## src/rtl/keypad_entry_display.sv

```systemverilog
// Matrix keypad scanner with press/release debounce, a shift-in hex digit buffer
// and a multiplexed digit output. Optional clear key: KEYPAD_CLEAR_KEY_EN.
module keypad_entry_display #(
    parameter int ROWS     = 4,
    parameter int COLS     = 4,
    parameter int DIGITS   = 8,
    parameter int SCAN_DIV = 50000,
    parameter int DEBOUNCE = 500000
) (
    input  logic            clk_50MHz,
    input  logic            rst,
    input  logic            en,
    input  logic [ROWS-1:0] swr,
    output logic [COLS-1:0] swc,
    output logic [3:0]      key_code,
    output logic            key_valid,
    output logic [2:0]      sel,
    output logic [3:0]      digit,
    output logic            blank,
    output logic [3:0]      count,
    output logic            full
);

    localparam int DIV_W = $clog2(SCAN_DIV);
    localparam int DB_W  = $clog2(DEBOUNCE);
    localparam logic [DIV_W-1:0] DIV_LAST = DIV_W'(SCAN_DIV - 1);
    localparam logic [DB_W-1:0]  DB_LAST  = DB_W'(DEBOUNCE - 1);
    localparam logic [3:0]       COL_LAST = 4'(COLS - 1);
    localparam logic [2:0]       SEL_LAST = 3'(DIGITS - 1);
    localparam logic [3:0]       DIGITS_W = 4'(DIGITS);

    typedef enum logic [1:0] {
        ST_SCAN     = 2'd0,
        ST_PRESS_DB = 2'd1,
        ST_HELD     = 2'd2,
        ST_REL_DB   = 2'd3
    } state_t;

    state_t                 state_q;
    logic [DIV_W-1:0]       div_q;
    logic [DB_W-1:0]        db_q;
    logic [3:0]             col_q;
    logic [COLS-1:0]        swc_q;
    logic [ROWS-1:0]        snap_q;
    logic [3:0]             code_q;
    logic [3:0]             key_code_q;
    logic                   key_valid_q;

    logic [4*DIGITS-1:0]    buf_q;
    logic [4*DIGITS-1:0]    buf_d;
    logic [3:0]             count_q;
    logic [3:0]             count_d;
    logic                   full_q;
    logic                   full_d;
    logic                   clear_hit_d;

    logic [DIV_W-1:0]       disp_div_q;
    logic [2:0]             sel_q;
    logic [3:0]             digit_q;
    logic                   blank_q;

    logic [3:0]             col_next_d;
    logic                   rows_idle_d;

    // Key code of the lowest-numbered closed row in the given column.
    function automatic logic [3:0] row_code(input logic [ROWS-1:0] rows, input logic [3:0] col);
        logic [3:0] code;
        code = 4'd0;
        for (int r = ROWS - 1; r >= 0; r--) begin
            if (!rows[r]) begin
                code = 4'(r * COLS) + col;
            end
        end
        return code;
    endfunction

    function automatic logic [COLS-1:0] col_drive(input logic [3:0] col);
        logic [COLS-1:0] one;
        one = {{(COLS-1){1'b0}}, 1'b1};
        return ~(one << col);
    endfunction

    assign col_next_d  = (col_q == COL_LAST) ? 4'd0 : col_q + 4'd1;
    assign rows_idle_d = &swr;

    // Scanner FSM: column dwell, press debounce, hold, release debounce.
    always_ff @(posedge clk_50MHz or posedge rst) begin
        if (rst) begin
            state_q     <= ST_SCAN;
            div_q       <= '0;
            db_q        <= '0;
            col_q       <= 4'd0;
            swc_q       <= col_drive(4'd0);
            snap_q      <= '1;
            code_q      <= 4'd0;
            key_code_q  <= 4'd0;
            key_valid_q <= 1'b0;
        end else begin
            key_valid_q <= 1'b0;
            case (state_q)
                ST_SCAN: begin
                    if (div_q == DIV_LAST) begin
                        div_q <= '0;
                        if (!rows_idle_d) begin
                            snap_q  <= swr;
                            code_q  <= row_code(swr, col_q);
                            db_q    <= '0;
                            state_q <= ST_PRESS_DB;
                        end else begin
                            col_q <= col_next_d;
                            swc_q <= col_drive(col_next_d);
                        end
                    end else begin
                        div_q <= div_q + DIV_W'(1);
                    end
                end
                ST_PRESS_DB: begin
                    if (swr == snap_q) begin
                        if (db_q == DB_LAST) begin
                            key_valid_q <= 1'b1;
                            key_code_q  <= code_q;
                            state_q     <= ST_HELD;
                        end else begin
                            db_q <= db_q + DB_W'(1);
                        end
                    end else begin
                        // Bounce: give up on this press and move on.
                        state_q <= ST_SCAN;
                        div_q   <= '0;
                        col_q   <= col_next_d;
                        swc_q   <= col_drive(col_next_d);
                    end
                end
                ST_HELD: begin
                    if (rows_idle_d) begin
                        db_q    <= '0;
                        state_q <= ST_REL_DB;
                    end
                end
                ST_REL_DB: begin
                    if (!rows_idle_d) begin
                        state_q <= ST_HELD;
                    end else if (db_q == DB_LAST) begin
                        state_q <= ST_SCAN;
                        div_q   <= '0;
                        col_q   <= col_next_d;
                        swc_q   <= col_drive(col_next_d);
                    end else begin
                        db_q <= db_q + DB_W'(1);
                    end
                end
                default: begin
                    state_q <= ST_SCAN;
                end
            endcase
        end
    end

`ifdef KEYPAD_CLEAR_KEY_EN
    localparam logic [3:0] CLEAR_CODE = 4'(ROWS * COLS - 1);
    assign clear_hit_d = key_valid_q && en && (key_code_q == CLEAR_CODE);
`else
    assign clear_hit_d = 1'b0;
`endif

    // Buffer next state: clear, shift in the accepted key, or hold.
    always_comb begin
        buf_d   = buf_q;
        count_d = count_q;
        if (clear_hit_d) begin
            buf_d   = '0;
            count_d = 4'd0;
        end else if (key_valid_q && en && !full_q) begin
            buf_d   = {buf_q[4*DIGITS-5:0], key_code_q};
            count_d = count_q + 4'd1;
        end else begin
            buf_d   = buf_q;
            count_d = count_q;
        end
        full_d = (count_d == DIGITS_W);
    end

    // Digit buffer and entry count registers.
    always_ff @(posedge clk_50MHz or posedge rst) begin
        if (rst) begin
            buf_q   <= '0;
            count_q <= 4'd0;
            full_q  <= 1'b0;
        end else begin
            buf_q   <= buf_d;
            count_q <= count_d;
            full_q  <= full_d;
        end
    end

    // Display multiplexer: digit and blank lag sel by one cycle.
    always_ff @(posedge clk_50MHz or posedge rst) begin
        if (rst) begin
            disp_div_q <= '0;
            sel_q      <= 3'd0;
            digit_q    <= 4'd0;
            blank_q    <= 1'b1;
        end else begin
            if (disp_div_q == DIV_LAST) begin
                disp_div_q <= '0;
                sel_q      <= (sel_q == SEL_LAST) ? 3'd0 : sel_q + 3'd1;
            end else begin
                disp_div_q <= disp_div_q + DIV_W'(1);
            end
            digit_q <= buf_q[{sel_q, 2'b00} +: 4];
            blank_q <= ({1'b0, sel_q} >= count_q);
        end
    end

    assign swc       = swc_q;
    assign key_code  = key_code_q;
    assign key_valid = key_valid_q;
    assign sel       = sel_q;
    assign digit     = digit_q;
    assign blank     = blank_q;
    assign count     = count_q;
    assign full      = full_q;

endmodule

```

## config.mk

```make
export PLATFORM = ihp-sg13g2
export DESIGN_NAME = keypad_entry_display
export DESIGN_NICKNAME = d
export VERILOG_FILES = /design/src/rtl/keypad_entry_display.sv
export SDC_FILE = /design/constraint.sdc
export NUM_CORES = 1
export LEC_CHECK = 0
export ABC_AREA = 1
export BUFFER_PORTS_ARGS = -buffer_cell sg13g2_buf_2
export CORE_MARGIN = 30
export CORE_UTILIZATION = 54
export DETAILED_ROUTE_END_ITERATION = 10
export GPL_ROUTABILITY_DRIVEN = 0
export PLACE_DENSITY_LB_ADDON = 0.05
export SLEW_MARGIN = 10
export SYNTH_ARGS = -nofsm -noshare
export SYNTH_HDL_FRONTEND = slang
export SYNTH_SLANG_ARGS = --single-unit
```

## constraint.sdc

```tcl
create_clock -name clk_50MHz -period 3.1 [get_ports clk_50MHz]
set_input_delay 0.93 -clock clk_50MHz [delete_from_list [all_inputs] [get_ports clk_50MHz]]
set_output_delay 0.93 -clock clk_50MHz [all_outputs]
set_load 0.03 [all_outputs]
```

==> results of run 1 <==
[kinds of logic (layout without fill, tap and decap cells)]
family,after synthesis,in the layout,synth area share [%]
mux,4,4,0.716
compound gates,113,113,10.6
buf+inv,112,215,6.55
simple gates,268,268,22.0
xor+xnor,18,18,2.58
flops,119,119,57.5
[cells in the final DEF, fill, tap and decap left out, types with 7 or more instances in the layout]
cell type	count
a221oi_1	7
inv_1	102
buf_4	33
xnor2_1	15
o21ai_1	52
buf_2	29
nand4_1	10
buf_8	16
buf_1	34
nor3_1	41
nor2b_1	14
nor4_1	10
dfrbpq_1	119
a21oi_1	48
nand3_1	20
nor2_1	82
nand2_1	74
[sequential cells by signal, summed over array words and instances (netlist names)]
| signal | count |
|---|---|
| key_code | 4 |
| col_q | 4 |
| snap_q | 4 |
| swc | 4 |
| digit | 4 |
| buf_q | 32 |
| div_q | 16 |
| key_valid | 1 |
| code_q | 4 |
| state_q | 2 |
| disp_div_q | 16 |
| sel | 3 |
| count | 4 |
| full | 1 |
| blank | 1 |
| db_q | 19 |
[final cells by class]
type	count	share of cell area, %
flip-flops and latches	119	51.2
inverters	94	4.51
repair buffers	63	4.47
multi-input cells	403	31.9
clock inverters	9	0.430
clock buffers	49	7.51
[where the power goes]
part | total [mW] | internal (mW) | switching [mW]
sequential | 2.23 | 2.18 | 0.0524
combinational | 0.371 | 0.117 | 0.255
clock | 1.23 | 0.773 | 0.455
total | 3.83 | 3.07 | 0.762
[metrics by stage]
stage               total power [mW]  instance area (µm²)  instances  utilization, %
floorplan                       2.52                10100        634               -
global placement                2.61                10500        679            56.6
detailed placement              2.62                10500        679            56.6
CTS                             3.85                11400        737            61.4
global route                    3.98                11400        737            61.4
finish                          3.83                11400        737            61.4
[final timing paths]
kind | from | end | slack [ps] | cells after the start
max in group asynchronous | rst | div_q[6] | 1600 | 5
worst max register to register | db_q[0] | swc[0] | 1240 | 12
worst min register to register | disp_div_q[1] | disp_div_q[1] | 280 | 1
worst min-delay path | disp_div_q[1] | disp_div_q[1] | 280 | 1
min in group asynchronous | rst | disp_div_q[8] | 770 | 2
worst max-delay path | swr[1] | swc[0] | 990 | 13
[worst max-delay path: cells and delay by family]
kind	cells	cell delay, ps
compound gates	1	50
buf+inv	3	340
simple gates	9	1100
[per-layer routing]
layer	GRT usage, %	part of all wire, %	vias to the layer above
Metal5	0	0	-
Metal4	0.0341	1.7	0
Metal3	9.25	44	69
Metal2	14.0	54	1983
Metal1	-	-	2380
==> results.toml, run 1 <==
[run_status]
status = "finished, violations left"
violations = "max-fanout violations"

[drt]
drt-vias-per-instance = 6.01
route.detailed.drc = 0
postRouteAntennaNets = 0
drt-initial-drc-count = 197
dr.pass1.iters = 4
avgRoutedWirePerCell_um = 21.6
metal3RoutedLength_um = 6990
wl_um = 15900
wirelength_metal2_um = 8630
via_count = 4432
route.metal4.wl_um = 278

[min_path]
hold_class = "reg -> reg"

[sta]
slew_headroom_pct = 86.6
finalSetupViolations = 0
skew_ps = 8.43
tns_ps = 0
whs_ps = 280
finalCritPeriodShare_pct = 68.2
hold_violations = 0
rsz0062_at_grt = "false"
post-route-min-period_ps = 2110
slew_violations = 0
layout_setup_ws_ps = 985
tightest_slew_ps = 335
drv_fanout = 1
fmax_mhz = 473

[die]
row_count = 36
n_tap_cell = 0
core_area_mm2 = 0.0186
die_area_mm2 = 0.0388
start_util_pct = 54.6
die_w_um = 197
boundaryPins = 29
die_h_um = 197

[logic_synthesis]
yosys_warnings = 1
ys_ff_latch = 119
synth_area_per_cell_um2 = 16.0
synthCells = 634
syn-num-nets = 641
ys_top_cells_by_area = "dfrbpq_1, nor2_1, nand2_1"
syn_area_mm2 = 0.0101
netlist.area_leader.share_pct = 57.5
synth.largest_area_cell = "dfrbpq_1"
synthMostInstantiatedCell = "dfrbpq_1"
ys_seq_area_share_pct = 57.5
ys_types = 26
yosys_most_used_dff = "dfrbpq_1"
synth.top_cells.by_count = "dfrbpq_1, inv_1, nor2_1"

[worst_setup_path]
critPathLaunchType = "input pin"
arrival_ps = 2410
end_kind = "register"
crit_path_cell_trace = "buf_2, nand4_1, nand2_1, nand2_1, nor2_1, nand2_1, inv_1, nand3_1, buf_1, nor2_1, nand2_2, nor2_1, a21oi_1"
worstSetupPathType = "in -> reg"
crit_path_top_delay_cell = "nand4_1"
max_stage_delay_ps = 220
cp_max_fo = 8
worstPathRequired_ps = 3400

[placed_design]
hpwl_um = 11700
place_worst_setup_slack_ps = 530
port-buffer-count = 28

[clock_tree]
cts_tree = "built"
cts_setup_buffers = 0
clock_latency_ps = 430
cts.sinks = 119
cts_resized = 0
cts_buffers = 49
cts_buffer_depth = 3
clock-root-buffer = "buf_4"
ctsHoldBuffers = 0
htreeDepth = 5
clk_pin_slew_ps = 30

[grt]
grt_pass1_vias = 4531
grt_pass1_wl_um = 26500
track_usage_pct = 5.69
grt_remaining_overflow = 0
antenna_found_initial = 0
grt_max_degree = 17

[power_and_ir_drop]
leakage_nw = 502
power_density_mw_per_mm2 = 336
irDropWorstVdd_mv = 4.95

[layout]
diodes = 0
seq_area_mm2 = 0.00583
layout-drive-gt1-share_pct = 11.8
areaGrowthSynthToFinish_pct = 12.5
fill_cells = 971
nNetsFinal = 737
multi_input_area_mm2 = 0.00364

[run]
cap_violations = 0
Power figures use the tool's default switching activity.
==> inputs of run 2 (changes only) <==
Settings changed: ABC_AREA 1 to 0, CORE_UTILIZATION 54 to 55.
Clock period 3.1 ns to 1.7 ns, I/O delays scaled along.
==> results.toml, run 2 <==
[logic_synthesis]
syn-num-nets = 574
syn_area_mm2 = 0.0107
ys_ff_latch = 119
yosys_warnings = 1
synth_area_per_cell_um2 = 18.9
synthCells = 567
ys_top_cells_by_area = "dfrbpq_1, mux2_1, o21ai_1"
synth.largest_area_cell = "dfrbpq_1"
synthMostInstantiatedCell = "dfrbpq_1"
ys_types = 31
netlist.area_leader.share_pct = 54.3
ys_seq_area_share_pct = 54.3
synth.top_cells.by_count = "dfrbpq_1, o21ai_1, nand2_1"
yosys_most_used_dff = "dfrbpq_1"

[placed_design]
placed_area_mm2 = 0.0111
port-buffer-count = 28
hpwl_um = 12600
dp.cells = 624

[grt]
grt_pass1_vias = 4574
antenna_found_initial = 0
track_usage_pct = 6.11
grt_max_degree = 17
grt_remaining_overflow = 0
grt_pass1_wl_um = 28900

[layout]
nNetsFinal = 682
layout-drive-gt1-share_pct = 13.9
top_register = "buf_q"
fin_area_mm2 = 0.0127
largest_register_ffs = 32
fin_util_pct = 66.9
areaGrowthSynthToFinish_pct = 18.0
final_cell_mix = "dfrbpq_1, o21ai_1, buf_1"
layout_commonest_cell = "dfrbpq_1"
final_cells = 682
diodes = 0
top_regs = "buf_q x32, db_q x19"

[worst_setup_path]
r2r_end = "db_q[16]"
worstRegToRegCells = 7
cp-startpoint = "div_q[10]"
worstSetupPathType = "reg -> reg"
arrival_ps = 1730
cp.buffers_inverters = 1
cpLargestDelayFamily = "simple AND/OR/NAND/NOR gates"
end_kind = "register"
worst-r2r-setup-slack_ps = 200
cp_max_fo = 8
r2r_start = "div_q[10]"
path_common_cell = "o21ai_1"
crit_path_top_delay_cell = "nor4_1"
critPathLaunchType = "register"
max_stage_delay_ps = 320
worstPathRequired_ps = 1930
crit_path_cell_trace = "or2_1, nor4_1, and4_1, nor2_1, buf_1, o21ai_1, o21ai_1"

[power_and_ir_drop]
irDropWorstVdd_mv = 5.64
leakage_nw = 484
power_density_mw_per_mm2 = 654

[clock_tree]
cts.sinks = 119
cts_resized = 0
clock-root-buffer = "buf_8"
clock_latency_ps = 360
cts_setup_buffers = 0
htreeDepth = 5
cts_buffer_depth = 3
clk_pin_slew_ps = 20
cts_buffers = 49
ctsHoldBuffers = 0
cts_tree = "built"

[sta]
tns_ps = 0
slew_violations = 0
tightest_slew_ps = 390
skew_ps = 13.5
post-route-min-period_ps = 1500
drv_fanout = 1
rsz0062_at_grt = "false"
hold_violations = 0
fmax_mhz = 667
slew_headroom_pct = 84.4
finalCritPeriodShare_pct = 88.2
whs_ps = 284
finalSetupViolations = 0

[drt]
via_count = 4485
drt-initial-drc-count = 200
route.metal4.wl_um = 468
drt-vias-per-instance = 6.58
wirelength_metal2_um = 9600
wl_um = 18000
route.detailed.drc = 0
metal3RoutedLength_um = 7950
dr.pass1.iters = 4
postRouteAntennaNets = 0
avgRoutedWirePerCell_um = 26.4

[die]
n_tap_cell = 0
die_h_um = 200
die_area_mm2 = 0.0399
die_w_um = 200
row_count = 36
core_area_mm2 = 0.0189
boundaryPins = 29
start_util_pct = 56.7

[min_path]
hp-start = "code_q[2]"
min_to = "code_q[2]"
min_path_cells = 2
hold_class = "reg -> reg"

[run_status]
status = "finished, violations left"
violations = "max-fanout violations"

[run]
cap_violations = 0
==> run 2: cell count changes after synthesis, sizes merged, moves of 19 or more <==
cell and delta:
mux2 +40, inv -66, a21oi -30, nor2 -53, buf +19, nand2 -27, nor3 -28
==> run 2: cell families (layout without fill, tap and decap cells) <==
kind of cell,Yosys count,after routing,share of synthesized area [%]
AND/OR/NAND/NOR,209,209,17.9
AO/OA/AOI/OAI,94,94,8.62
XOR/XNOR,28,28,3.79
buffers and inverters,65,180,5.15
flip-flops,119,119,54.3
multiplexers,52,52,10.3
==> run 2: worst max path at each step <==
stage / end / slack, ps / cells past startpoint
6_report: db_q[16] / 200 / 7
5_1_grt: db_q[0] / 70 / 8
4_1_cts: swc[0] / 230 / 6
3_5_place_dp: swc[0] / -20 / 7
3_3_place_gp: db_q[9] / 50 / 9
2_1_floorplan: div_q[7] / 100 / 9
==> run 2: layout make-up <==
type / count / area [µm²]
fillers: 878 / 6270
flip-flops and latches: 119 / 5830
multi-input cells: 383 / 4350
clock buffers: 49 / 1500
repair buffers: 94 / 775
inverters: 28 / 158
clock inverters: 9 / 49.0
==> run 2: power breakdown <==
part	switching (mW)	internal [mW]
combinational	0.163	0.119
clock	1.12	2.80
sequential	0.107	3.98
total	1.39	6.90
==> run 2: metal layers <==
layer	share of wire [%]	vias to the layer above	global-route usage (%)
Metal1	-	2308	-
Metal4	2.6	8	0
Metal3	44	97	9.83
Metal2	53	2072	15.2
Metal5	0.12	-	0
==> run 2: worst register-to-register path: stages, from the launching register on <==
cell      delay, ps
dfrbpq_1        210
or2_1           120
nor4_1          320
and4_1          270
nor2_1          170
buf_1           130
o21ai_1         100
o21ai_1          60
==> run 2: per-stage QoR <==
stage	power (mW)	setup slack, ps
final	8.28	201
after global routing	8.52	66.0
after CTS	8.33	228
after detailed placement	4.40	-22.9
after global placement	4.38	50.9
after floorplan	4.32	104
==> inputs of run 3 (changes only) <==
Settings changed: ABC_AREA 0 to 1, ABC_CLOCK_PERIOD_IN_PS from default to 1700, CORE_UTILIZATION 55 to 54.
==> results.toml, run 3 (synthesized netlist as in run 1, its figures left out) <==
[power_and_ir_drop]
switching_share_pct = 19.7
pwr-share-comb_pct = 11.4
p_sw_mw = 1.40
p_total_mw = 7.09
irDropWorstVdd_mv = 6.15
internal_power_mw = 5.69
leakage_nw = 484
power_density_mw_per_mm2 = 600
pwr-share-clk_pct = 31.3
seqPwrFrac_pct = 57.3

[clock_tree]
ctsHoldBuffers = 0
cts_tree = "built"
clock_latency_ps = 430
cts_buffers = 49
cts.sinks = 119
clock-root-buffer = "buf_4"
cts_buffer_depth = 3
clk_pin_slew_ps = 40
htreeDepth = 5

[drt]
dr.pass1.iters = 4
postRouteAntennaNets = 0
route.detailed.drc = 0
drt-initial-drc-count = 173
drt-vias-per-instance = 5.78
via_count = 4548
wl_um = 16200
avgRoutedWirePerCell_um = 20.6

[run]
cap_violations = 0

[die]
boundaryPins = 29
row_count = 36
die_h_um = 197
core_area_mm2 = 0.0186
start_util_pct = 54.6
n_tap_cell = 0
die_area_mm2 = 0.0388
die_w_um = 197

[layout]
largest_register_ffs = 32
layout_commonest_cell = "dfrbpq_1"
layout-drive-gt1-share_pct = 13.1
fill_cells = 933
top_regs = "buf_q x32, db_q x19"
areaGrowthSynthToFinish_pct = 16.7
nNetsFinal = 787
final_cell_mix = "dfrbpq_1, inv_1, nor2_1"
top_register = "buf_q"
seq_area_mm2 = 0.00583
multi_input_area_mm2 = 0.00365
diodes = 0
final_cells = 787

[sta]
finalSetupViolations = 0
fmax_mhz = 646
whs_ps = 277
skew_ps = 10.7
post-route-min-period_ps = 1550
hold_violations = 0
tightest_slew_ps = 319
slew_headroom_pct = 87.3
drv_fanout = 1
slew_violations = 0
finalCritPeriodShare_pct = 91.0
layout_setup_ws_ps = 153

[worst_setup_path]
max_stage_delay_ps = 210
crit_path_top_delay_cell = "nor4_1"
critPathLaunchType = "register"
arrival_ps = 1850
crit_path_cell_trace = "nand2_1, inv_1, nand2_1, nor2_1, nand3_1, nand3_1, nand2_1, buf_4, nor4_1, buf_1, nor2_1, nor2_1"
cp.buffers_inverters = 3
worstPathRequired_ps = 2000
cp_max_fo = 6
worstSetupPathType = "reg -> reg"
cpLargestDelayFamily = "simple AND/OR/NAND/NOR gates"
end_kind = "register"
worst-r2r-setup-slack_ps = 150

[placed_design]
place_worst_setup_slack_ps = -105
hpwl_um = 12100
dp.cells = 728
port-buffer-count = 28

[grt]
grt_max_degree = 17
grt_pass1_wl_um = 26500
antenna_found_initial = 0
grt_remaining_overflow = 0
track_usage_pct = 5.69
grt_pass1_vias = 4606

[min_path]
hold_class = "reg -> reg"

[run_status]
status = "finished, violations left"
violations = "max-fanout violations"
run 3: cell count changes in the layout (fill, tap and decap cells not counted), moves of 15 or more:
| cell | before | now |
|---|---|---|
| nor2_1 | 30 | 80 |
| buf_1 | 54 | 71 |
| buf_16 | 16 | 0 |
| inv_1 | 36 | 102 |
| buf_8 | 34 | 17 |
| nand2_1 | 50 | 74 |
| nor3_1 | 16 | 40 |
| a21oi_1 | 18 | 48 |
| a21o_1 | 17 | 2 |
| mux2_1 | 44 | 4 |
| nand2b_1 | 16 | 1 |
| buf_4 | 1 | 35 |
run 3: per-stage QoR:
step	utilization (%)	setup TNS (ps)	area (µm²)
2_1_floorplan	-	0	10100
3_3_place_gp	58.8	-501	10900
3_5_place_dp	58.8	-1790	10900
4_1_cts	63.7	0	11800
5_1_grt	63.8	-27.9	11800
6_report	63.8	0	11800
run 3: path summary, 6_finish.rpt:
path                          startpoint            end  depth (start not counted)
min                        disp_div_q[1]  disp_div_q[1]                          1
max reg2reg                     db_q[16]      div_q[14]                         12
min reg2reg                disp_div_q[1]  disp_div_q[1]                          1
max in group asynchronous            rst  disp_div_q[4]                          4
min in group asynchronous            rst      snap_q[1]                          2
max                             db_q[16]      div_q[14]                         12
run 3: repair_timing:
action	4_1_cts	5_1_grt
setup buffers	0	1
endpoints found under the setup margin	0	5
resized for setup	0	2
run 3: layout make-up:
cell class	instances	area share (%)
clock inverters	9	0.414
inverters	94	4.37
clock buffers	49	7.24
multi-input cells	403	30.9
flip-flops and latches	119	49.3
repair buffers	113	7.79
run 3: layer usage:
metal,global-route usage (%),routed length (µm)
Metal2,13.8,8870
Metal5,0,1
Metal4,0,230
Metal3,9.42,7140
run 3: power by group through the flow:
stage	Combinational [mW]	Clock [mW]	Sequential, mW
2_1_floorplan	0.525	0	4.07
3_3_place_gp	0.798	0	4.10
3_5_place_dp	0.809	0	4.10
4_1_cts	0.811	2.26	4.06
5_1_grt	0.902	2.40	4.07
6_report	0.809	2.22	4.06
run 3: worst register-to-register path, stage delays in order, from the launching register on:
cell      delay, ps
dfrbpq_1        190
nand2_1          90
inv_1            90
nand2_1          70
nor2_1           80
nand3_1         160
nand3_1          90
nand2_1         110
buf_4           120
nor4_1          210
buf_1           140
nor2_1           40
nor2_1           60
